### src/rtl/vedic_pkg.sv
// Shared constants and types for the Vedic multiplier family.
// The 2-bit leaf cell and the wider 4/8/16-bit stages all size their
// operands and products from here.
package vedic_pkg;

  localparam int VEDIC_OP_W   = 2;
  localparam int VEDIC_PROD_W = 4;

  typedef logic [VEDIC_OP_W-1:0]   vedic_op_t;
  typedef logic [VEDIC_PROD_W-1:0] vedic_prod_t;

endpackage : vedic_pkg

### src/rtl/vedic_half_adder.sv
// Single-bit half adder used to combine the crosswise partial products.
// The wider Vedic stages reuse this same cell.
module vedic_half_adder (
  input  logic x,
  input  logic y,
  output logic s,
  output logic co
);

  assign s  = x ^ y;
  assign co = x & y;

endmodule : vedic_half_adder

### src/rtl/vedic_2bit.sv
// 2x2-bit unsigned Urdhva-Tiryagbhyam multiplier with one register stage.
// Four AND partial products feed two half adders; the 4-bit product and a
// valid strobe are registered on the sampling edge (latency 1, one result
// per cycle, no backpressure).
// Optional build macro VEDIC_CHECK_EN adds output err, which flags any
// disagreement between the structural product and a behavioural multiply.
module vedic_2bit
  import vedic_pkg::*;
(
  input  logic                    clk,
  input  logic                    rst,
  input  logic                    in_valid,
  input  logic [VEDIC_OP_W-1:0]   a,
  input  logic [VEDIC_OP_W-1:0]   b,
  output logic                    out_valid,
  output logic [VEDIC_PROD_W-1:0] c
`ifdef VEDIC_CHECK_EN
  ,
  output logic                    err
`endif
);

  // Vertical and crosswise partial products.
  logic w_q0, w_q1, w_q2, w_q3;
  // Half-adder outputs and assembled product bits.
  logic w_p0, w_p1, w_p2, w_p3, w_k;
  vedic_prod_t w_prod;

  assign w_q0 = a[0] & b[0];
  assign w_q1 = a[1] & b[0];
  assign w_q2 = a[0] & b[1];
  assign w_q3 = a[1] & b[1];

  // Bit 0 is the rightmost vertical product with nothing to add.
  assign w_p0 = w_q0;

  // HA1: the two crosswise products form bit 1 and a carry into bit 2.
  vedic_half_adder u_ha1 (
    .x  (w_q1),
    .y  (w_q2),
    .s  (w_p1),
    .co (w_k)
  );

  // HA2: the leftmost vertical product absorbs the crosswise carry.
  vedic_half_adder u_ha2 (
    .x  (w_q3),
    .y  (w_k),
    .s  (w_p2),
    .co (w_p3)
  );

  assign w_prod = {w_p3, w_p2, w_p1, w_p0};

  // Product register: capture on in_valid, hold otherwise; valid is a
  // one-cycle strobe per accepted operand pair.
  always_ff @(posedge clk) begin
    // NOTE: sequential state uses non-blocking (<=) so every register sees
    // the pre-edge values of its inputs, independent of statement order.
    if (rst) begin
      c         <= '0;
      out_valid <= 1'b0;
    end else begin
      out_valid <= in_valid;
      if (in_valid) begin
        c <= w_prod;
      end
    end
  end

`ifdef VEDIC_CHECK_EN
  // Behavioural reference, widened so the multiply keeps all four bits.
  vedic_prod_t w_ref;
  assign w_ref = vedic_prod_t'(a) * vedic_prod_t'(b);

  // Self-check flag, aligned with out_valid; cleared whenever no sample is taken.
  always_ff @(posedge clk) begin
    if (rst) begin
      err <= 1'b0;
    end else if (in_valid) begin
      err <= (w_prod != w_ref);
    end else begin
      err <= 1'b0;
    end
  end
`endif

endmodule : vedic_2bit

### config.mk
export PLATFORM = asap7
export DESIGN_NAME = vedic_2bit
export DESIGN_NICKNAME = d
export VERILOG_FILES = /design/src/rtl/vedic_pkg.sv /design/src/rtl/vedic_half_adder.sv /design/src/rtl/vedic_2bit.sv
export SDC_FILE = /design/constraint.sdc
export NUM_CORES = 1
export LEC_CHECK = 0
export BUFFER_PORTS_ARGS = -buffer_cell BUFx4_ASAP7_75t_R
export CAP_MARGIN = 20
export CORE_AREA = 1 1 5.1 5.3
export CORNER = TC
export DETAILED_ROUTE_END_ITERATION = 8
export DIE_AREA = 0 0 6.1 6.3
export PLACE_DENSITY_LB_ADDON = 0.08
export SYNTH_ARGS = -nofsm -noshare
export SYNTH_HDL_FRONTEND = slang
export SYNTH_SLANG_ARGS = --single-unit
### constraint.sdc
# times in ps, capacitances in fF
create_clock -name clk -period 180 [get_ports clk]
set_clock_uncertainty 15 [all_clocks]
set_input_delay 18 -clock clk [delete_from_list [all_inputs] [get_ports clk]]
set_output_delay 18 -clock clk [all_outputs]
set_load 3 [all_outputs]
==> results of run 1 <==
-- layout by cell type, fill, tap and decap left out --
cell	n
AND2x2	3
AND2x4	1
AND3x4	1
AO21x1	2
AO32x1	1
BUFx2	5
BUFx4	11
DFFHQNx1	5
INVx1	7
NAND2x1	1
NOR2x1	1
OA211x2	1
OA21x2	2
XNOR2x2	1
-- cell type report --
cell class,instances,area (um^2),share of cell area
Timing Repair Buffer,12,1.20,0.210
Clock buffer,4,0.292,0.0513
Sequential cell,5,1.46,0.256
Inverter,7,0.306,0.0538
Tap cell,30,0.875,0.154
Multi-Input combinational cell,14,1.56,0.274
-- registers in the layout, indices dropped and copies added, names as in the netlist --
name / cells
out_valid: 1
c: 4
-- worst max-delay path by stage --
stage	from	to	slack (ps)	depth (start not counted)
floorplan	c[1]	c[1]	34	3
global placement	in_valid	c[3]	35	4
detailed placement	in_valid	c[3]	36	4
CTS	c[2]	c[2]	19	2
global route	c[2]	c[2]	15	2
finish	c[2]	c[2]	21	2
-- routing by layer --
layer,vias up,part of all wire
M1,112,-
M2,110,0.30
M3,15,0.49
M4,8,0.12
M5,0,0.053
M6,0,0
M7,-,0
-- power by group --
| group | switching (uW) | total (uW) | internal, uW |
|---|---|---|---|
| logic | 6.83 | 17.1 | 10.2 |
| clock network | 12.7 | 34.9 | 22.2 |
| registers | 0.409 | 35.3 | 34.9 |
| total | 20.0 | 87.3 | 67.3 |
-- per-stage QoR --
step	instance area (um^2)	util	setup slack, ps	total power, uW
after detailed placement	5.32	0.324	35.5	53.0
after global placement	5.32	0.324	35.1	53.0
after CTS	5.69	0.347	18.5	88.2
after floorplan	3.32	-	34.2	45.0
final	5.69	0.347	20.7	87.3
after global routing	5.69	0.347	15.4	90.3
-- cell families after synthesis --
family	share of synthesized area
xor gates and xnor gates	0.0482
AOI/OAI and AO/OA	0.184
buffers and inverters	0.0921
and+or+nand+nor	0.237
DFF	0.439
-- worst max-delay path: stages, from the launching register on --
cell and delay, ps:
DFFHQNx1 49, INVx1 12, BUFx4 29
==> results.toml, run 1 <==
[status]
outcome = "finished, final reports clean"

[global_routing]
grt_pass1_vias = 291
busiest_layer = "M3"
grt_pass1_wl_um = 107
grtUsagem2 = 0.0338
gr-total-overflow = 0
grt_use_m4 = 0.0321
grt_use_total = 0.0241
m3_usage = 0.0448
grt_max_degree = 6

[yosys]
synth_area_leader_cell = "DFFHQNx1"
yosys_most_used_dff = "DFFHQNx1"
syn_avg_cell_area_um2 = 0.128
ys_async_sr_fraction = 0
syn_area_um2 = 3.32
ys_seq_area_frac = 0.439
synth.top_cells.by_area = "DFFHQNx1 (44%), INVx1 (9.2%), AND2x2 (7.9%), AND3x4 (6.1%), OA21x2 (6.1%)"
yosys_warnings = 1
synth_top_area_frac = 0.439
synthTopCellsByCount = "INVx1 (7), DFFHQNx1 (5), AND2x2 (3)"
syn_nets = 33
netlist_instances = 26
ys_ff_latch = 5
yosysUniqueCellTypes = 12
yosysMostFrequentCell = "INVx1"

[setup_path]
path_max_fanout = 2
arrival_ps = 126
reg2reg_to = "c[3]"
end_kind = "output pin"
reg2regPathDepth = 3
worstSetupPathType = "reg -> out"
cp-start-kind = "register"
required_ps = 147
reg2reg_from = "c[3]"
rrSetupSlack_ps = 49

[floorplanning]
rows = 15
dieArea_um2 = 38.4
die_w_um = 6.10
start_util = 0.203
ios = 12
coreArea_um2 = 16.4
die_y_um = 6.30

[timing]
worst_pin_slew_ps = 30.9
period_share = 0.885
period_needed_ps = 159
fmax_ghz = 6.28
hold_viol = 0
tns_ps = 0
holdWs_ps = 10.9
rsz0062_at_grt = "false"
setup_viol = 0
max_slew_margin = 0.904
final-max-slew-violation-count = 0

[cells_and_area]
drive_above_1_share = 0.595
n_fill_cell = 86
area_growth_pct = 71.1
final_cells = 72
diodes = 0
final_nets = 50

[placement]
io_buffers = 11
hpwl_um = 51.4
gp_congestion = 0.457
dp.cells = 67

[power]
power.density_nw_per_um2 = 15400
power_leakage_uw = 0.00492
ir_drop_v = 0.00314

[detailed_routing]
drc_errors = 0
via_count = 245
final_antenna_net_count = 0
wl_m3_um = 28
dr.pass1.iters = 2
drt_wl_total_um = 57
avgViaCountPerCell = 3.40
wl_m2_um = 17
drt-initial-drc-count = 2
drt-wirelength-per-cell_um = 0.792
dr_wl_m4_um = 7

[min_path]
holdPathEnd = "c[3]"
hp-class = "in -> reg"
whs_path_depth = 3
worstHoldStart = "rst"

[cts]
cts_tree = "built"
cts_max_level = 1
cts-root-buf = "BUFx2"
cts_setup_buffers = 0
cts_buffer_depth = 2
insertion_delay_ps = 35
postCtsHoldBufs = 1
path_clk_slew_ps = 12
cts.repair.resized = 0
cts_made_buffers = 3
clock-sinks = 5

[flow_run]
maxCapViolations = 0
Note: power is estimated with default switching activity, not from simulation.
==> run 2, diff against run 1 <==
--- a/config.mk
+++ b/config.mk
@@ -11,7 +11,7 @@
 export CORNER = TC
 export DETAILED_ROUTE_END_ITERATION = 8
 export DIE_AREA = 0 0 6.1 6.3
-export PLACE_DENSITY_LB_ADDON = 0.08
+export PLACE_DENSITY = 0.42
 export SYNTH_ARGS = -nofsm -noshare
 export SYNTH_HDL_FRONTEND = slang
 export SYNTH_SLANG_ARGS = --single-unit
==> run 2 against run 1 <==
Net effect: die area is the same; clock power increased by 5%; via count increased by 5.3%; sequential share of layout area did not move; critical endpoint is now c[0]; fmax is 0.68% lower; power increased by 1.8%; critical path type unchanged; largest cell class unchanged; combinational power hardly changed; critical path depth unchanged.
==> results.toml, run 2 (same netlist as run 1, synthesis figures left out) <==
[floorplanning]
die_y_um = 6.30
start_util = 0.203
rows = 15
dieArea_um2 = 38.4
ios = 12
die_w_um = 6.10
coreArea_um2 = 16.4

[cells_and_area]
top_regs = "c (4), out_valid (1)"
area_growth_pct = 71.1
n_fill_cell = 89
drive_above_1_share = 0.595
layout_common_cells = "BUFx4 (11), INVx1 (7), DFFHQNx1 (5), BUFx2 (5), AND2x2 (3)"
fin_util = 0.347
multi_input_comb_area_um2 = 1.56
final_nets = 50
seq_area_um2 = 1.46
diodes = 0
layout_commonest_cell = "BUFx4"
top_register = "c"
largest_reg_flops = 4

[setup_path]
reg2reg_to = "c[3]"
worstSetupPathType = "reg -> out"
end_kind = "output pin"
required_ps = 147
cp-start-kind = "register"
path_max_fanout = 2
rrSetupSlack_ps = 49
arrival_ps = 127
reg2regPathDepth = 3
reg2reg_from = "c[3]"

[cts]
cts_buffer_depth = 2
cts_setup_buffers = 0
clock-sinks = 5
insertion_delay_ps = 36
cts_made_buffers = 3
cts_max_level = 1
path_clk_slew_ps = 13
cts_tree = "built"
cts-root-buf = "BUFx2"

[timing]
final-max-slew-violation-count = 0
rsz0062_at_grt = "false"
worst_pin_slew_ps = 32.4
hold_viol = 0
setup_viol = 0
period_needed_ps = 160
holdWs_ps = 10.2
worst_slack_ps = 19.6
tns_ps = 0
fmax_ghz = 6.23
max_slew_margin = 0.899
period_share = 0.891

[detailed_routing]
drt-initial-drc-count = 10
final_antenna_net_count = 0
drc_errors = 0
drt_wl_total_um = 65
drt-wirelength-per-cell_um = 0.903
avgViaCountPerCell = 3.58
dr.pass1.iters = 2
via_count = 258

[power]
seq_power_share = 0.397
switching_share = 0.243
internal_power_uw = 67.3
power.total_uw = 88.9
p_clk_frac = 0.411
power_switching_uw = 21.6
power_leakage_uw = 0.00492
ir_drop_v = 0.00264
combinationalPowerShare = 0.192
power.density_nw_per_um2 = 15600

[placement]
dp_worst_setup_slack_ps = 34.8
io_buffers = 11
gp_congestion = 0.464
hpwl_um = 52.6

[global_routing]
grt_max_degree = 6
grt_pass1_wl_um = 112
grt_use_total = 0.0264
gr-total-overflow = 0
grt_pass1_vias = 292

[min_path]
holdPathEnd = "c[3]"
worstHoldStart = "rst"
hp-class = "in -> reg"
whs_path_depth = 3

[flow_run]
maxCapViolations = 0

[status]
outcome = "finished, final reports clean"
[run 2: cell counts in the layout (fill, tap and decap cells not counted)]
Identical to the previous run, type by type.
[run 2: how the worst max path moves through the flow]
| stage | cells after the start | slack (ps) | start | endpoint |
|---|---|---|---|---|
| 2_1_floorplan | 3 | 34 | c[1] | c[1] |
| 3_3_place_gp | 4 | 34 | in_valid | c[3] |
| 3_5_place_dp | 4 | 35 | in_valid | c[3] |
| 4_1_cts | 2 | 19 | c[0] | c[0] |
| 5_1_grt | 2 | 15 | c[1] | c[1] |
| 6_report | 2 | 20 | c[0] | c[0] |
[run 2: cell type report]
| cell class | instances | share of cell area |
|---|---|---|
| clock buffers | 4 | 0.0513 |
| well taps | 30 | 0.154 |
| multi-input cells | 14 | 0.274 |
| inverters | 7 | 0.0538 |
| repair buffers | 12 | 0.210 |
| flip-flops and latches | 5 | 0.256 |
[run 2: metrics by stage]
| step | cell area [um^2] | std cells |
|---|---|---|
| finish | 5.69 | 72 |
| global route | 5.69 | 72 |
| CTS | 5.69 | 72 |
| detailed placement | 5.32 | 67 |
| global placement | 5.32 | 67 |
| floorplan | 3.32 | 26 |
[run 2: critical path: stages (launching register included)]
cell      delay, ps
DFFHQNx1         50
INVx1            12
BUFx4            29
[run 2: layer usage]
layer / wire length, um / global-route usage
M7: 0 / 0
M3: 29 / 0.0439
M2: 21 / 0.0389
M5: 7 / 0.0316
M6: 0 / 0
M4: 7 / 0.0183
[run 2: power groups by stage]
| stage | logic, uW | registers, uW | clock network (uW) |
|---|---|---|---|
| floorplan | 8.89 | 36.1 | 0 |
| global placement | 16.9 | 36.1 | 0 |
| detailed placement | 16.9 | 36.1 | 0 |
| CTS | 17.3 | 35.2 | 37.0 |
| global route | 18.0 | 35.2 | 38.6 |
| finish | 17.1 | 35.2 | 36.5 |
[run 2: timing repair]
item | CTS | global route
endpoints found under the hold margin | 1 | 0
hold buffers | 1 | 0
gates resized for setup | 0 | 0
==> run 3, diff against run 2 <==
--- a/config.mk
+++ b/config.mk
@@ -11,7 +11,10 @@
 export CORNER = TC
 export DETAILED_ROUTE_END_ITERATION = 8
 export DIE_AREA = 0 0 6.1 6.3
-export PLACE_DENSITY = 0.42
+export PLACE_DENSITY = 0.46
+export SLEW_MARGIN = 10
 export SYNTH_ARGS = -nofsm -noshare
 export SYNTH_HDL_FRONTEND = slang
+export SYNTH_HIERARCHICAL = 1
+export SYNTH_MINIMUM_KEEP_SIZE = 0
 export SYNTH_SLANG_ARGS = --single-unit
==> run 3 against run 2 <==
Net effect: die area unchanged; register-to-register slack better by 14 ps; sequential power up 1%; wire length up 3.1%; critical path depth unchanged.
==> results.toml, run 3 <==
[status]
outcome = "finished, final reports clean"

[timing]
hold_viol = 0
final-max-slew-violation-count = 0
period_share = 0.913
fmax_ghz = 6.08
worst_pin_slew_ps = 31.8
rsz0062_at_grt = "false"
worst_slack_ps = 15.7
period_needed_ps = 164
tns_ps = 0
setup_viol = 0
max_slew_margin = 0.901

[detailed_routing]
dr.pass1.iters = 1
final_antenna_net_count = 0
drt-wirelength-per-cell_um = 0.859
wl_m3_um = 29
drt-initial-drc-count = 0
wl_m2_um = 22
dr_wl_m4_um = 8
avgViaCountPerCell = 3.58
drt_wl_total_um = 67
via_count = 279
drc_errors = 0

[floorplanning]
die_w_um = 6.10
die_y_um = 6.30
dieArea_um2 = 38.4
rows = 15
start_util = 0.235
ios = 12
coreArea_um2 = 16.4

[cells_and_area]
drive_above_1_share = 0.625
diodes = 0
top_register = "c"
area_growth_pct = 60.2
final_nets = 56
layout_common_cells = "BUFx4 (11), AND2x2 (9), INVx1 (6)"
final_cells = 78
fin_util = 0.376
largest_reg_flops = 4
top_regs = "c (4), out_valid (1)"
layout_commonest_cell = "BUFx4"

[global_routing]
grt_pass1_wl_um = 124
grt_max_degree = 10
grt_pass1_vias = 318
gr-total-overflow = 0
grt_use_total = 0.0287

[power]
ir_drop_v = 0.00250
power.density_nw_per_um2 = 14300
power_leakage_uw = 0.00564

[cts]
cts_tree = "built"
postCtsHoldBufs = 0
cts_buffer_depth = 2
path_clk_slew_ps = 12
cts-root-buf = "BUFx2"
cts.repair.resized = 0
clock-sinks = 5
cts_setup_buffers = 0
cts_max_level = 1
insertion_delay_ps = 36
cts_made_buffers = 3

[yosys]
syn_area_um2 = 3.85
syn_nets = 39
yosys_warnings = 34
syn_avg_cell_area_um2 = 0.120
synth_top_area_frac = 0.379
yosysMostFrequentCell = "AND2x2"
yosysUniqueCellTypes = 8
yosys_most_used_dff = "DFFHQNx1"
synth.top_cells.by_area = "DFFHQNx1 (38%), AND2x2 (20%), OA21x2 (11%), NOR2x1 (9.1%), XOR2x1 (9.1%)"
synth_area_leader_cell = "DFFHQNx1"
synthTopCellsByCount = "AND2x2 (9), INVx1 (6), DFFHQNx1 (5)"
ys_ff_latch = 5
ys_async_sr_fraction = 0
netlist_instances = 32
ys_seq_area_frac = 0.379

[setup_path]
cp-startpoint = "c[1]"
cp-start-kind = "register"
reg2regPathDepth = 2
arrival_ps = 131
end_kind = "output pin"
required_ps = 147
reg2reg_from = "c[1]"
path_max_fanout = 2
worstSetupPathType = "reg -> out"

[flow_run]
maxCapViolations = 0

[min_path]
hp-class = "in -> reg"
whs_path_depth = 2
worstHoldStart = "in_valid"

[placement]
dp.cells = 74
gp_congestion = 0.465
dp_worst_setup_slack_ps = 2.69
io_buffers = 11
[run 3: per-layer routing]
metal	GRT usage	part of all wire	vias up
M1	-	-	121
M2	0.0441	0.33	137
M3	0.0448	0.43	15
M4	0.0183	0.12	6
M5	0.0381	0.10	0
M6	0	0	0
M7	0	0	-
[run 3: kinds of logic after synthesis]
logic type,after synthesis,synth area share
buffers and inverters,7,0.106
AOI/OAI and AO/OA,4,0.106
xor gates and xnor gates,2,0.0909
and+or+nand+nor,14,0.318
DFF,5,0.379
[run 3: area by class of cell]
| type | instances | area [um^2] |
|---|---|---|
| Tap cell | 30 | 0.875 |
| Sequential cell | 5 | 1.46 |
| Inverter | 6 | 0.262 |
| Fill cell | 94 | 10.2 |
| Clock buffer | 4 | 0.292 |
| Multi-Input combinational cell | 20 | 1.98 |
| Timing Repair Buffer | 13 | 1.30 |
[run 3: worst max-delay path, stage by stage, from the launching register on]
cell      delay (ps)
DFFHQNx1          56
INVx1             11
BUFx4             29
[run 3: where the power goes]
| part | leakage (uW) | internal (uW) | total (uW) | switching, uW |
|---|---|---|---|---|
| registers | 0.00112 | 34.8 | 35.6 | 0.776 |
| clock network | 0.000273 | 22.2 | 35.5 | 13.3 |
| logic | 0.00425 | 10.3 | 16.9 | 6.64 |
[run 3: final timing paths]
kind | slack, ps | end
worst max-delay path | 16 | c[1]
worst max register to register | 63 | c[1]
worst min-delay path | 6 | out_valid
worst min register to register | 57 | c[2]
[run 3: through the flow]
stage	hold WS (ps)	total power, uW	area (um^2)
final	6.22	88.0	6.17
after CTS	5.83	88.9	6.17
after global routing	5.13	91.6	6.17
after floorplan	20.3	46.5	3.85
after global placement	44.6	53.1	5.88
after detailed placement	45.7	53.5	5.88
